File: config.mk
export PLATFORM = asap7
export DESIGN_NAME = sram_dp_be_flat
export DESIGN_NICKNAME = d
export VERILOG_FILES = /design/src/rtl/sram_dp_be_if.sv /design/src/rtl/sram_dp_be.sv /design/src/flat_wrapper.sv
export SDC_FILE = /design/constraint.sdc
export NUM_CORES = 1
export LEC_CHECK = 0
export ABC_CLOCK_PERIOD_IN_PS = 900
export BUFFER_PORTS_ARGS = -buffer_cell BUFx2_ASAP7_75t_R
export CELL_PAD_IN_SITES_DETAIL_PLACEMENT = 1
export CELL_PAD_IN_SITES_GLOBAL_PLACEMENT = 1
export CORE_MARGIN = 3
export CORE_UTILIZATION = 30
export CORNER = WC
export DETAILED_ROUTE_END_ITERATION = 8
export MAX_ROUTING_LAYER = M5
export PLACE_DENSITY = 0.65
export SLEW_MARGIN = 20
export SYNTH_ARGS = -nofsm -noshare
export SYNTH_HDL_FRONTEND = slang
export SYNTH_SLANG_ARGS = --single-unit
File: constraint.sdc
# times in ps, capacitances in fF
create_clock -name clk -period 900 [get_ports clk]
set_clock_uncertainty 15 [all_clocks]
set_input_delay 180 -clock clk [delete_from_list [all_inputs] [get_ports clk]]
set_output_delay 180 -clock clk [all_outputs]
set_load 3 [all_outputs]
File: src/rtl/sram_dp_be_if.sv
// sram_dp_be_if: request/response bundle for the dual-port byte-lane SRAM
//   master: drives wr_en/wr_addr/wr_data/wr_be and rd_en/rd_addr, observes rd_data/rd_valid/busy
//   slave : the SRAM side, the reverse directions
interface sram_dp_be_if #(
    parameter int ADDR = 3,
    parameter int DATA = 8,
    parameter int LANE = 4
);
    localparam int NLANE = DATA / LANE;
    logic             wr_en;
    logic [ADDR-1:0]  wr_addr;
    logic [DATA-1:0]  wr_data;
    logic [NLANE-1:0] wr_be;
    logic             rd_en;
    logic [ADDR-1:0]  rd_addr;
    logic [DATA-1:0]  rd_data;
    logic             rd_valid;
    logic             busy;
    modport master (
        output wr_en, wr_addr, wr_data, wr_be, rd_en, rd_addr,
        input  rd_data, rd_valid, busy
    );
    modport slave (
        input  wr_en, wr_addr, wr_data, wr_be, rd_en, rd_addr,
        output rd_data, rd_valid, busy
    );
endinterface

File: src/rtl/sram_dp_be.sv
// sram_dp_be: simple-dual-port SRAM with lane write enables, registered read and post-reset clear sweep
//   clk, rst : clock and synchronous active-high reset
//   bus      : sram_dp_be_if.slave (write port, read port, rd_data/rd_valid/busy)
module sram_dp_be #(
    parameter int ADDR     = 3,
    parameter int DATA     = 8,
    parameter int LANE     = 4,
    parameter int RDW_MODE = 0
) (
    input logic         clk,
    input logic         rst,
    sram_dp_be_if.slave bus
);
    localparam int DEPTH = 1 << ADDR;
    localparam int NLANE = DATA / LANE;

    typedef enum logic {INIT, RUN} state_t;

    state_t          state;
    logic [ADDR-1:0] ptr;
    logic [DATA-1:0] mem [DEPTH];
    logic [DATA-1:0] merged;
    logic [DATA-1:0] rd_word;
    logic [DATA-1:0] rd_data;
    logic            rd_valid;
    logic            busy;
    logic            wr_fire;

    assign wr_fire = state == RUN && bus.wr_en && |bus.wr_be;

    // merged is the word the array will hold after the write; mode 1 forwards it to a same-address read
    always_comb begin
        merged = mem[bus.wr_addr];
        for (int i = 0; i < NLANE; i++)
            if (bus.wr_be[i]) merged[i*LANE +: LANE] = bus.wr_data[i*LANE +: LANE];
        rd_word = (RDW_MODE == 1 && wr_fire && bus.wr_addr == bus.rd_addr) ? merged : mem[bus.rd_addr];
    end

    always_ff @(posedge clk) begin
        if (!rst) begin
            if (state == INIT) mem[ptr] <= '0;
            else if (wr_fire) mem[bus.wr_addr] <= merged;
        end
    end

    always_ff @(posedge clk) begin
        if (rst) begin
            state    <= INIT;
            ptr      <= '0;
            rd_data  <= '0;
            rd_valid <= 1'b0;
            busy     <= 1'b1;
        end else if (state == INIT) begin
            ptr      <= ptr + 1'b1;
            rd_valid <= 1'b0;
            if (ptr == ADDR'(DEPTH - 1)) begin
                state <= RUN;
                busy  <= 1'b0;
            end
        end else begin
            rd_valid <= bus.rd_en;
            if (bus.rd_en) rd_data <= rd_word;
        end
    end

    assign bus.rd_data  = rd_data;
    assign bus.rd_valid = rd_valid;
    assign bus.busy     = busy;
endmodule

File: src/flat_wrapper.sv
// flat-port wrapper written by rule: the top's interface ports become plain ports
module sram_dp_be_flat 
#(
    parameter int ADDR     = 3,
    parameter int DATA     = 8,
    parameter int LANE     = 4,
    parameter int RDW_MODE = 0
)
  (clk, rst, bus_wr_en, bus_wr_addr, bus_wr_data, bus_wr_be, bus_rd_en, bus_rd_addr, bus_rd_data, bus_rd_valid, bus_busy);
  sram_dp_be_if #(.ADDR(ADDR), .DATA(DATA), .LANE(LANE)) bus_i ();
  input logic clk;
  input logic rst;
  input wire logic [$bits(bus_i.wr_en)-1:0] bus_wr_en;
  input wire logic [$bits(bus_i.wr_addr)-1:0] bus_wr_addr;
  input wire logic [$bits(bus_i.wr_data)-1:0] bus_wr_data;
  input wire logic [$bits(bus_i.wr_be)-1:0] bus_wr_be;
  input wire logic [$bits(bus_i.rd_en)-1:0] bus_rd_en;
  input wire logic [$bits(bus_i.rd_addr)-1:0] bus_rd_addr;
  output wire logic [$bits(bus_i.rd_data)-1:0] bus_rd_data;
  output wire logic [$bits(bus_i.rd_valid)-1:0] bus_rd_valid;
  output wire logic [$bits(bus_i.busy)-1:0] bus_busy;
  assign bus_i.wr_en = bus_wr_en;
  assign bus_i.wr_addr = bus_wr_addr;
  assign bus_i.wr_data = bus_wr_data;
  assign bus_i.wr_be = bus_wr_be;
  assign bus_i.rd_en = bus_rd_en;
  assign bus_i.rd_addr = bus_rd_addr;
  assign bus_rd_data = bus_i.rd_data;
  assign bus_rd_valid = bus_i.rd_valid;
  assign bus_busy = bus_i.busy;
  sram_dp_be #(.ADDR(ADDR), .DATA(DATA), .LANE(LANE), .RDW_MODE(RDW_MODE)) u_core (.clk(clk), .rst(rst), .bus(bus_i));
endmodule
After elaboration in Yosys (flattened, before gate mapping)
Memory sizes are Yosys's and may differ from the RTL's. A register that Yosys moved wholly into a read port is not among the register bits.
Cells that the tools add are included.
{"block": "totals", "register_bits": 6, "latch_bits": 0, "mem_bits_rw": 64, "romBits": 0, "in_bits": 20, "out_inout_bits": 10, "word_cells": 33, "mem_count": 1}
{"block": "classes", "n_addsub": 1, "multipliers": 0, "n_div": 0, "order_cmp": 0, "eq_ne": 3, "n_shift": 0, "mux": 14, "bitwise_logic": 1, "n_reduce_logical": 9}
{"name": "u_core.mem", "depth": 8, "width": 8, "rd": 1, "rd_clocked_by_memory_dff": 1, "write_ports": 1, "line_no": "sram_dp_be.sv:21", "source": "logic [DATA-1:0] mem [DEPTH];"}
{"cell": "two-way mux 1 bit", "count": 9}
{"cell": "two-way mux 4 bit", "count": 2}
{"cell": "two-way mux 8 bit", "count": 1}
{"cell": "AND reduction 2 bit", "count": 4}
{"cell": "OR reduction 8 bit", "count": 1}
{"cell": "OR reduction 2 bit", "count": 2}
{"cell": "adder 3 x 1 -> 3 bit, second input constant", "count": 1}
{"cell": "equality test 3 bit, second input constant", "count": 1}
{"cell": "two-way mux 3 bit", "count": 1}
{"cell": "logical AND 1 bit", "count": 2}
{"cell": "two-way mux 2 bit", "count": 1}
{"cell": "inequality test 1 bit, second input constant", "count": 2}
{"cell": "NOT 1 bit", "count": 1}

Depth between registers and ports, before layout
Gate-level depths: netlist of run 1.
{"block": "depth", "depth_word": 9, "depth_mapped": 9, "depth_no_buf": 5}

Worst setup path before layout of run 1
Ideal clock, no wire load.
{"block": "synth_path", "path_type": "input -> register", "start": "in bus_wr_addr[1]", "end": "mem u_core.mem[6][4]", "setup_ps": 27.6, "arrival_time_ps": 495.0, "required_time_ps": 857.4, "path_slack_ps": 362.4, "stages": 7, "path_buffers": 3, "path_cell_list": "BUFx3 > OR5x2 > OA211x2 > BUFx4f > NAND2x1 > AO32x1 > BUFx2"}
{"block": "synth_between", "elab_chain_cells": 1}
{"element": "start, declared", "line_no": "flat_wrapper.sv:14", "source": "input wire logic [$bits(bus_i.wr_addr)-1:0] bus_wr_addr;"}
{"element": "two-way mux 3 bit (no source line)"}
{"element": "end, declared", "line_no": "sram_dp_be.sv:21"}
Every way passes these cells.

==> impl_metrics.toml, run 1 <==
[outcome]
outcome = "completed"

[floorplan]
die_w_um = 19.8
rows = 50
io_pins = 30
dieArea_sq_um = 392
die_h_um = 19.8
start_util_pct = 30.8
core_sq_um = 185

[drt]
drc = 0
dr_total_vias = 4037
routedWlPerCell_um = 2.52
ant_nets = 0
viasPerCell = 7.37
wirelength_um = 1380
drt_iter0_markers = 118
dr.pass1.iters = 2

[flow_run]
maxCapViolations = 0

[cts]
htreeDepth = 3
cts_tree = "built"
path_clk_slew_ps = 35
clkLatencyLatePin_ps = 92
cts_buffer_depth = 2
cts_sinks = 78
cts_root_buffer = "BUFx4"
cts_hold_buf = 0
cts_inserted_buffers = 9
postCtsSetupRepairBufs = 0
ctsResizeCount = 0

[power_and_ir_drop]
p_comb_share_pct = 11.2
seqPwrFrac_pct = 55.5
power.internal_uw = 111
clock_power_share_pct = 33.3
peakVddDrop_v = 0.000545
p_per_area_nw_per_um2 = 2590
power.share.switching_pct = 25.9
p_sw_uw = 39.0
power_leakage_nw = 667

[place]
gp_congestion = 0.593
dp_hpwl_um = 1030
placed_area_sq_um = 56.7
io_buffers = 29

[final_layout]
layout_common_cells = "79 x INVx1, 78 x DFFHQNx1, 48 x NAND2x1"
area_growth_pct = 2.15
fillers = 1023
layout_commonest_cell = "INVx1"
final_layout_size_suffix_gt1_share_pct = 23.0
n_antenna_cell = 0
finalNetCount = 464
post-route-cell-area_sq_um = 58.3

[global_routing]
grt.total_usage_pct = 5.51
grt_max_degree = 34
grt_pass1_vias = 3669
gr-total-overflow = 0
grt_first_pass_wirelength_um = 2060

[timing]
hold-worst-slack_ps = 74.9
post-route-period-util_pct = 61.2
worstMarginPinSlew_ps = 223
rsz0062_at_grt = "no"
maxSlewHeadroom_pct = 30.2
slew_violations = 0
fmax_mhz = 1820
final-setup-viol-count = 0
period_minus_slack_ps = 551
finalSetupTns_ps = 0
timing_hold_violations_final = 0

[logic_synthesis]
synth_comb_area_leader = "compound AO/OA/AOI/OAI gates"
synthAdderAreaFrac_pct = 0
yosys_warnings = 1
netlist_area_sq_um = 57.1
synth_xor_area_share_pct = 0.281
synth_compound_area_share_pct = 24.9
ys_seq_area_share_pct = 39.9
avgSynthCellArea_sq_um = 0.120
yosys.cell_types.count = 28
synthSimpleGateAreaFrac_pct = 19.1
ys_seq_elements = 78
syn-num-nets = 494
syn_inst = 474

[worst_setup_path]
setup.worst_path.start = "bus_rd_addr[2]"
r2r-start = "u_core.state"
required_ps = 971
crit_fanout = 33
crit_path_end_kind = "register"
worst-setup-path-type = "in2reg"
worstPathArrival_ps = 622
worstSetupStartpointType = "input port"

[hold_path]
hold_start = "u_core.mem[4][4]"
hp-class = "reg2reg"
final timing paths:
check                     endpoint  slack (ps)  depth (start not counted)
max          u_core.bus.rd_data[1]         349                          5
min               u_core.mem[4][4]          75                          1
max reg2reg       u_core.mem[6][3]         371                          5
min reg2reg       u_core.mem[4][4]          75                          1
cells by family (layout without fill, tap and decap cells):
logic type	Yosys count	after routing
and+or+nand+nor	116	116
buffers and inverters	152	126
DFF	78	78
AOI/OAI and AO/OA	127	127
xor gates and xnor gates	1	1
metal layers:
metal  global-route usage [%]  vias to the layer above  routed length, um
M7                          -                        -                  0
M6                          -                        0                  0
M5                       1.26                        0                 38
M4                       1.53                       27                113
M3                       7.99                      181                639
M2                       9.79                     2259                589
M1                          -                     1570                  -
synthesized netlist by cell type:
cell	count	area [sq um]
DFFHQNx1	78	22.7
BUFx4f	1	0.117
INVx1	80	3.50
AND3x1	8	0.700
OR4x1	12	1.22
AND2x2	7	0.612
OA21x2	1	0.102
AOI21x1	3	0.350
AO21x1	28	2.45
OR2x2	4	0.350
BUFx6f	2	0.292
NAND2x1	48	4.20
XNOR2x2	1	0.160
OR5x2	1	0.131
AND5x1	4	0.467
BUFx2	59	4.30
INVx3	1	0.0729
OR3x1	1	0.0875
AND4x1	19	1.94
BUFx3	9	0.787
AO22x1	8	1.05
OAI21x1	5	0.583
AND4x2	3	0.350
NOR2x1	7	0.612
OR4x2	2	0.233
AO32x1	45	5.25
OA22x2	3	0.437
OA211x2	34	3.97
sequential cells by signal, summed over array words and instances (netlist names):
signal / flops
u_core.bus.rd_data: 8
u_core.bus.busy: 1
u_core.mem: 64
u_core.bus.rd_valid: 1
u_core.ptr: 3
u_core.state: 1
critical path, cell delays in order:
cell     delay (ps)
BUFx2           101
INVx2           141
OA211x2          89
OR4x1            59
AO22x1           41
layout make-up:
class                           count  area (sq um)  area share, %
Clock buffer                       13          1.43           2.45
Clock inverter                      2         0.175          0.300
Inverter                           81          3.59           6.15
Multi-Input combinational cell    244          25.3           43.3
Sequential cell                    78          22.7           39.0
Tap cell                          100          2.92           5.00
Timing Repair Buffer               30          2.19           3.75
per-stage QoR:
step	cells	util (%)	setup WS, ps	power (mW)
CTS	548	31.5	355	0.151
global placement	533	30.6	266	0.104
floorplan	474	-	362	0.101
finish	548	31.5	349	0.151
global route	548	31.5	340	0.155
detailed placement	533	30.6	256	0.104
power by group through the flow:
| stage | clock [mW] | sequential (mW) | combinational, mW |
|---|---|---|---|
| floorplan | 0 | 0.0866 | 0.0140 |
| global placement | 0 | 0.0871 | 0.0166 |
| detailed placement | 0 | 0.0871 | 0.0169 |
| CTS | 0.0505 | 0.0837 | 0.0169 |
| global route | 0.0531 | 0.0837 | 0.0179 |
| finish | 0.0502 | 0.0838 | 0.0169 |
No activity file was read; power rests on OpenSTA's default activity.
==> run 2, diff against run 1 <==
ABC_AREA = 1   (was unset)
ABC_CLOCK_PERIOD_IN_PS = 550   (was 900)
clock period = 550 ps   (was 900 ps; I/O delays follow)
==> run 2 against run 1 <==
  * Critical path depth rose by 2
  * Die area increased by 5.9%
  * Register-to-register slack lost 300 ps
  * Sequential share of layout area shrank 6.1 points
  * Hold slack got worse by 44 ps
  * Routed wire length grew 4.5%
  * Critical endpoint is now u_core.mem[5][2]
  * Combinational power is 110% higher
==> impl_metrics.toml, run 2 <==
[outcome]
outcome = "completed"

[power_and_ir_drop]
power.share.switching_pct = 26.7
p_comb_share_pct = 13.3
p_sw_uw = 69.7
power_leakage_nw = 820
seqPwrFrac_pct = 50.9
peakVddDrop_v = 0.00115
clock_power_share_pct = 35.8
p_per_area_nw_per_um2 = 3780
power.internal_uw = 191

[worst_setup_path]
r2r-start = "u_core.state"
worstSetupStartpointType = "register"
cp_slowest_cell = "NAND3x1"
crit_chain = "NOR2x1 > AND2x2 > NAND2x2 > OAI21x1 > NAND3x1 > OAI21x1 > OAI21x1"
cp_slowest_stage_delay_ps = 110
path_common_cell = "OAI21x1"
required_ps = 605
crit_fanout = 8
worst-setup-path-type = "reg2reg"
r2r_slack_ps = 71
worstPathArrival_ps = 534
crit_path_end_kind = "register"
worst-r2r-cell-count = 7
r2r-end = "u_core.mem[5][2]"

[timing]
final-setup-viol-count = 0
finalSetupTns_ps = 0
timing_hold_violations_final = 0
rsz0062_at_grt = "no"
period_minus_slack_ps = 479
worstMarginPinSlew_ps = 169
maxSlewHeadroom_pct = 47.1
slew_violations = 0
fmax_mhz = 2090
post-route-period-util_pct = 87.1

[cts]
cts_sinks = 78
path_clk_slew_ps = 35
cts_inserted_buffers = 9
clkLatencyLatePin_ps = 95
htreeDepth = 3
cts_buffer_depth = 2
postCtsSetupRepairBufs = 0
cts_hold_buf = 0
cts_root_buffer = "BUFx4"
cts_tree = "built"
ctsResizeCount = 0

[global_routing]
gr-total-overflow = 0
use_m4_pct = 1.38
grt.total_usage_pct = 5.64
grt_most_used_layer = "M2"
grt_max_degree = 33
grt_first_pass_wirelength_um = 2260
grt_pass1_vias = 4196
use_m2_pct = 9.13
m3_usage_pct = 8.99

[logic_synthesis]
synth-main-ff-cell = "DFFHQNx1"
avgSynthCellArea_sq_um = 0.126
syn_inst = 491
async_flop_share_pct = 0
synthTopCellsByArea = "DFFHQNx1 37%, OAI21x1 26%, AO21x1 8.3%, INVx1 6.3%, NAND3x1 6.2%"
syn-num-nets = 511
yosys_warnings = 1
synth_most_common_cell = "OAI21x1"
netlist_area_sq_um = 61.9
synth_top_area_share_pct = 36.7
synth_common_cells = "140 x OAI21x1, 89 x INVx1, 78 x DFFHQNx1, 59 x AO21x1, 26 x NAND2x1"
ys_seq_area_share_pct = 36.7
yosys.cell_types.count = 17
synth_top_area_cell = "DFFHQNx1"
ys_seq_elements = 78

[place]
io_buffers = 29
dp_hpwl_um = 1120
gp_congestion = 0.603
placed_area_sq_um = 67.2

[final_layout]
top_regs = "u_core.mem x64, u_core.bus.rd_data x8, u_core.ptr x3"
top_register = "u_core.mem"
post-route-cell-area_sq_um = 69.1
largest_reg_flops = 64
finalNetCount = 550
final_layout_size_suffix_gt1_share_pct = 17.6
fillers = 1193
layout_common_cells = "140 x OAI21x1, 89 x INVx1, 78 x DFFHQNx1"
layout_commonest_cell = "OAI21x1"
area_growth_pct = 11.6
n_antenna_cell = 0

[drt]
dr_total_vias = 4248
wirelength_um = 1440
ant_nets = 0
drc = 0
drt_iter0_markers = 61
dr.pass1.iters = 4
viasPerCell = 6.65
routedWlPerCell_um = 2.26

[floorplan]
rows = 52
core_sq_um = 201
die_h_um = 20.4
io_pins = 30
start_util_pct = 30.8
dieArea_sq_um = 415
die_w_um = 20.4

[flow_run]
maxCapViolations = 0

[hold_path]
holdPathEnd = "u_core.bus.rd_valid"
hold_start = "bus_rd_en"
holdPathStages = 2
hp-class = "in2reg"
## run 2: cell types whose count changed in the layout (fill, tap and decap cells not counted), moves of 10 or more
cell,delta
AO32x1,-45
INVx1,+10
OAI21x1,+135
NAND3x1,+24
BUFx2,+15
OR4x1,-12
OA211x2,-34
NAND2x1,-22
AO21x1,+31
OA21x2,+17
AND4x1,-19
## run 2: area by class of cell
class                      count  area (sq um)  share of cell area [%]
multi-input combinational    301          33.6                    48.6
clock inverter                 1        0.0729                   0.106
inverter                      89          3.89                    5.63
tap                          104          3.03                    4.39
sequential                    78          22.7                    32.9
timing repair buffer          51          3.92                    5.68
clock buffer                  15          1.84                    2.66
## run 2: how the worst max path moves through the flow
stage                             endpoint  slack, ps    startpoint
after CTS                 u_core.mem[5][3]         75  u_core.state
after detailed placement  u_core.mem[5][6]         25  bus_wr_be[1]
after global placement    u_core.mem[5][6]         32  bus_wr_be[1]
after floorplan           u_core.mem[0][4]         77  u_core.state
after global routing      u_core.mem[5][1]         56  u_core.state
final                     u_core.mem[5][2]         71  u_core.state
## run 2: metal layers
metal / vias up / share of wire, % / wire length (um)
M6: 0 / 0 / 0
M7: - / 0 / 0
M2: 2395 / 41 / 586
M1: 1714 / - / -
M4: 38 / 4.6 / 66
M5: 0 / 4.3 / 62
M3: 101 / 50 / 726
## run 2: worst max-delay path, delay by kind of cell (launching register included)
kind               cells  cell delay [ps]
and+or+nand+nor        4              229
AOI/OAI and AO/OA      3              117
DFF                    1               90
## run 2: kinds of logic (layout without fill, tap and decap cells)
group | after synthesis | after routing | share of synthesized area [%]
compound gates | 235 | 235 | 41.5
buf+inv | 112 | 156 | 9.04
flops | 78 | 78 | 36.7
simple gates | 66 | 66 | 12.7
## run 2: power groups by stage
| stage | clock [mW] | combinational (mW) | sequential (mW) |
|---|---|---|---|
| after floorplan | 0 | 0.0285 | 0.138 |
| after global placement | 0 | 0.0347 | 0.138 |
| after detailed placement | 0 | 0.0351 | 0.138 |
| after CTS | 0.0942 | 0.0351 | 0.133 |
| after global routing | 0.0984 | 0.0366 | 0.133 |
| final | 0.0935 | 0.0347 | 0.133 |
## run 2: metrics by stage
stage	instances	power (mW)	hold slack, ps	utilization [%]	setup slack [ps]
2_1_floorplan	491	0.167	73.2	-	77.3
3_3_place_gp	623	0.173	74.6	33.4	32.1
3_5_place_dp	623	0.173	76.1	33.4	25.3
4_1_cts	639	0.262	27.1	34.4	75.2
5_1_grt	639	0.268	22.4	34.4	56.0
6_report	639	0.261	30.9	34.4	70.9
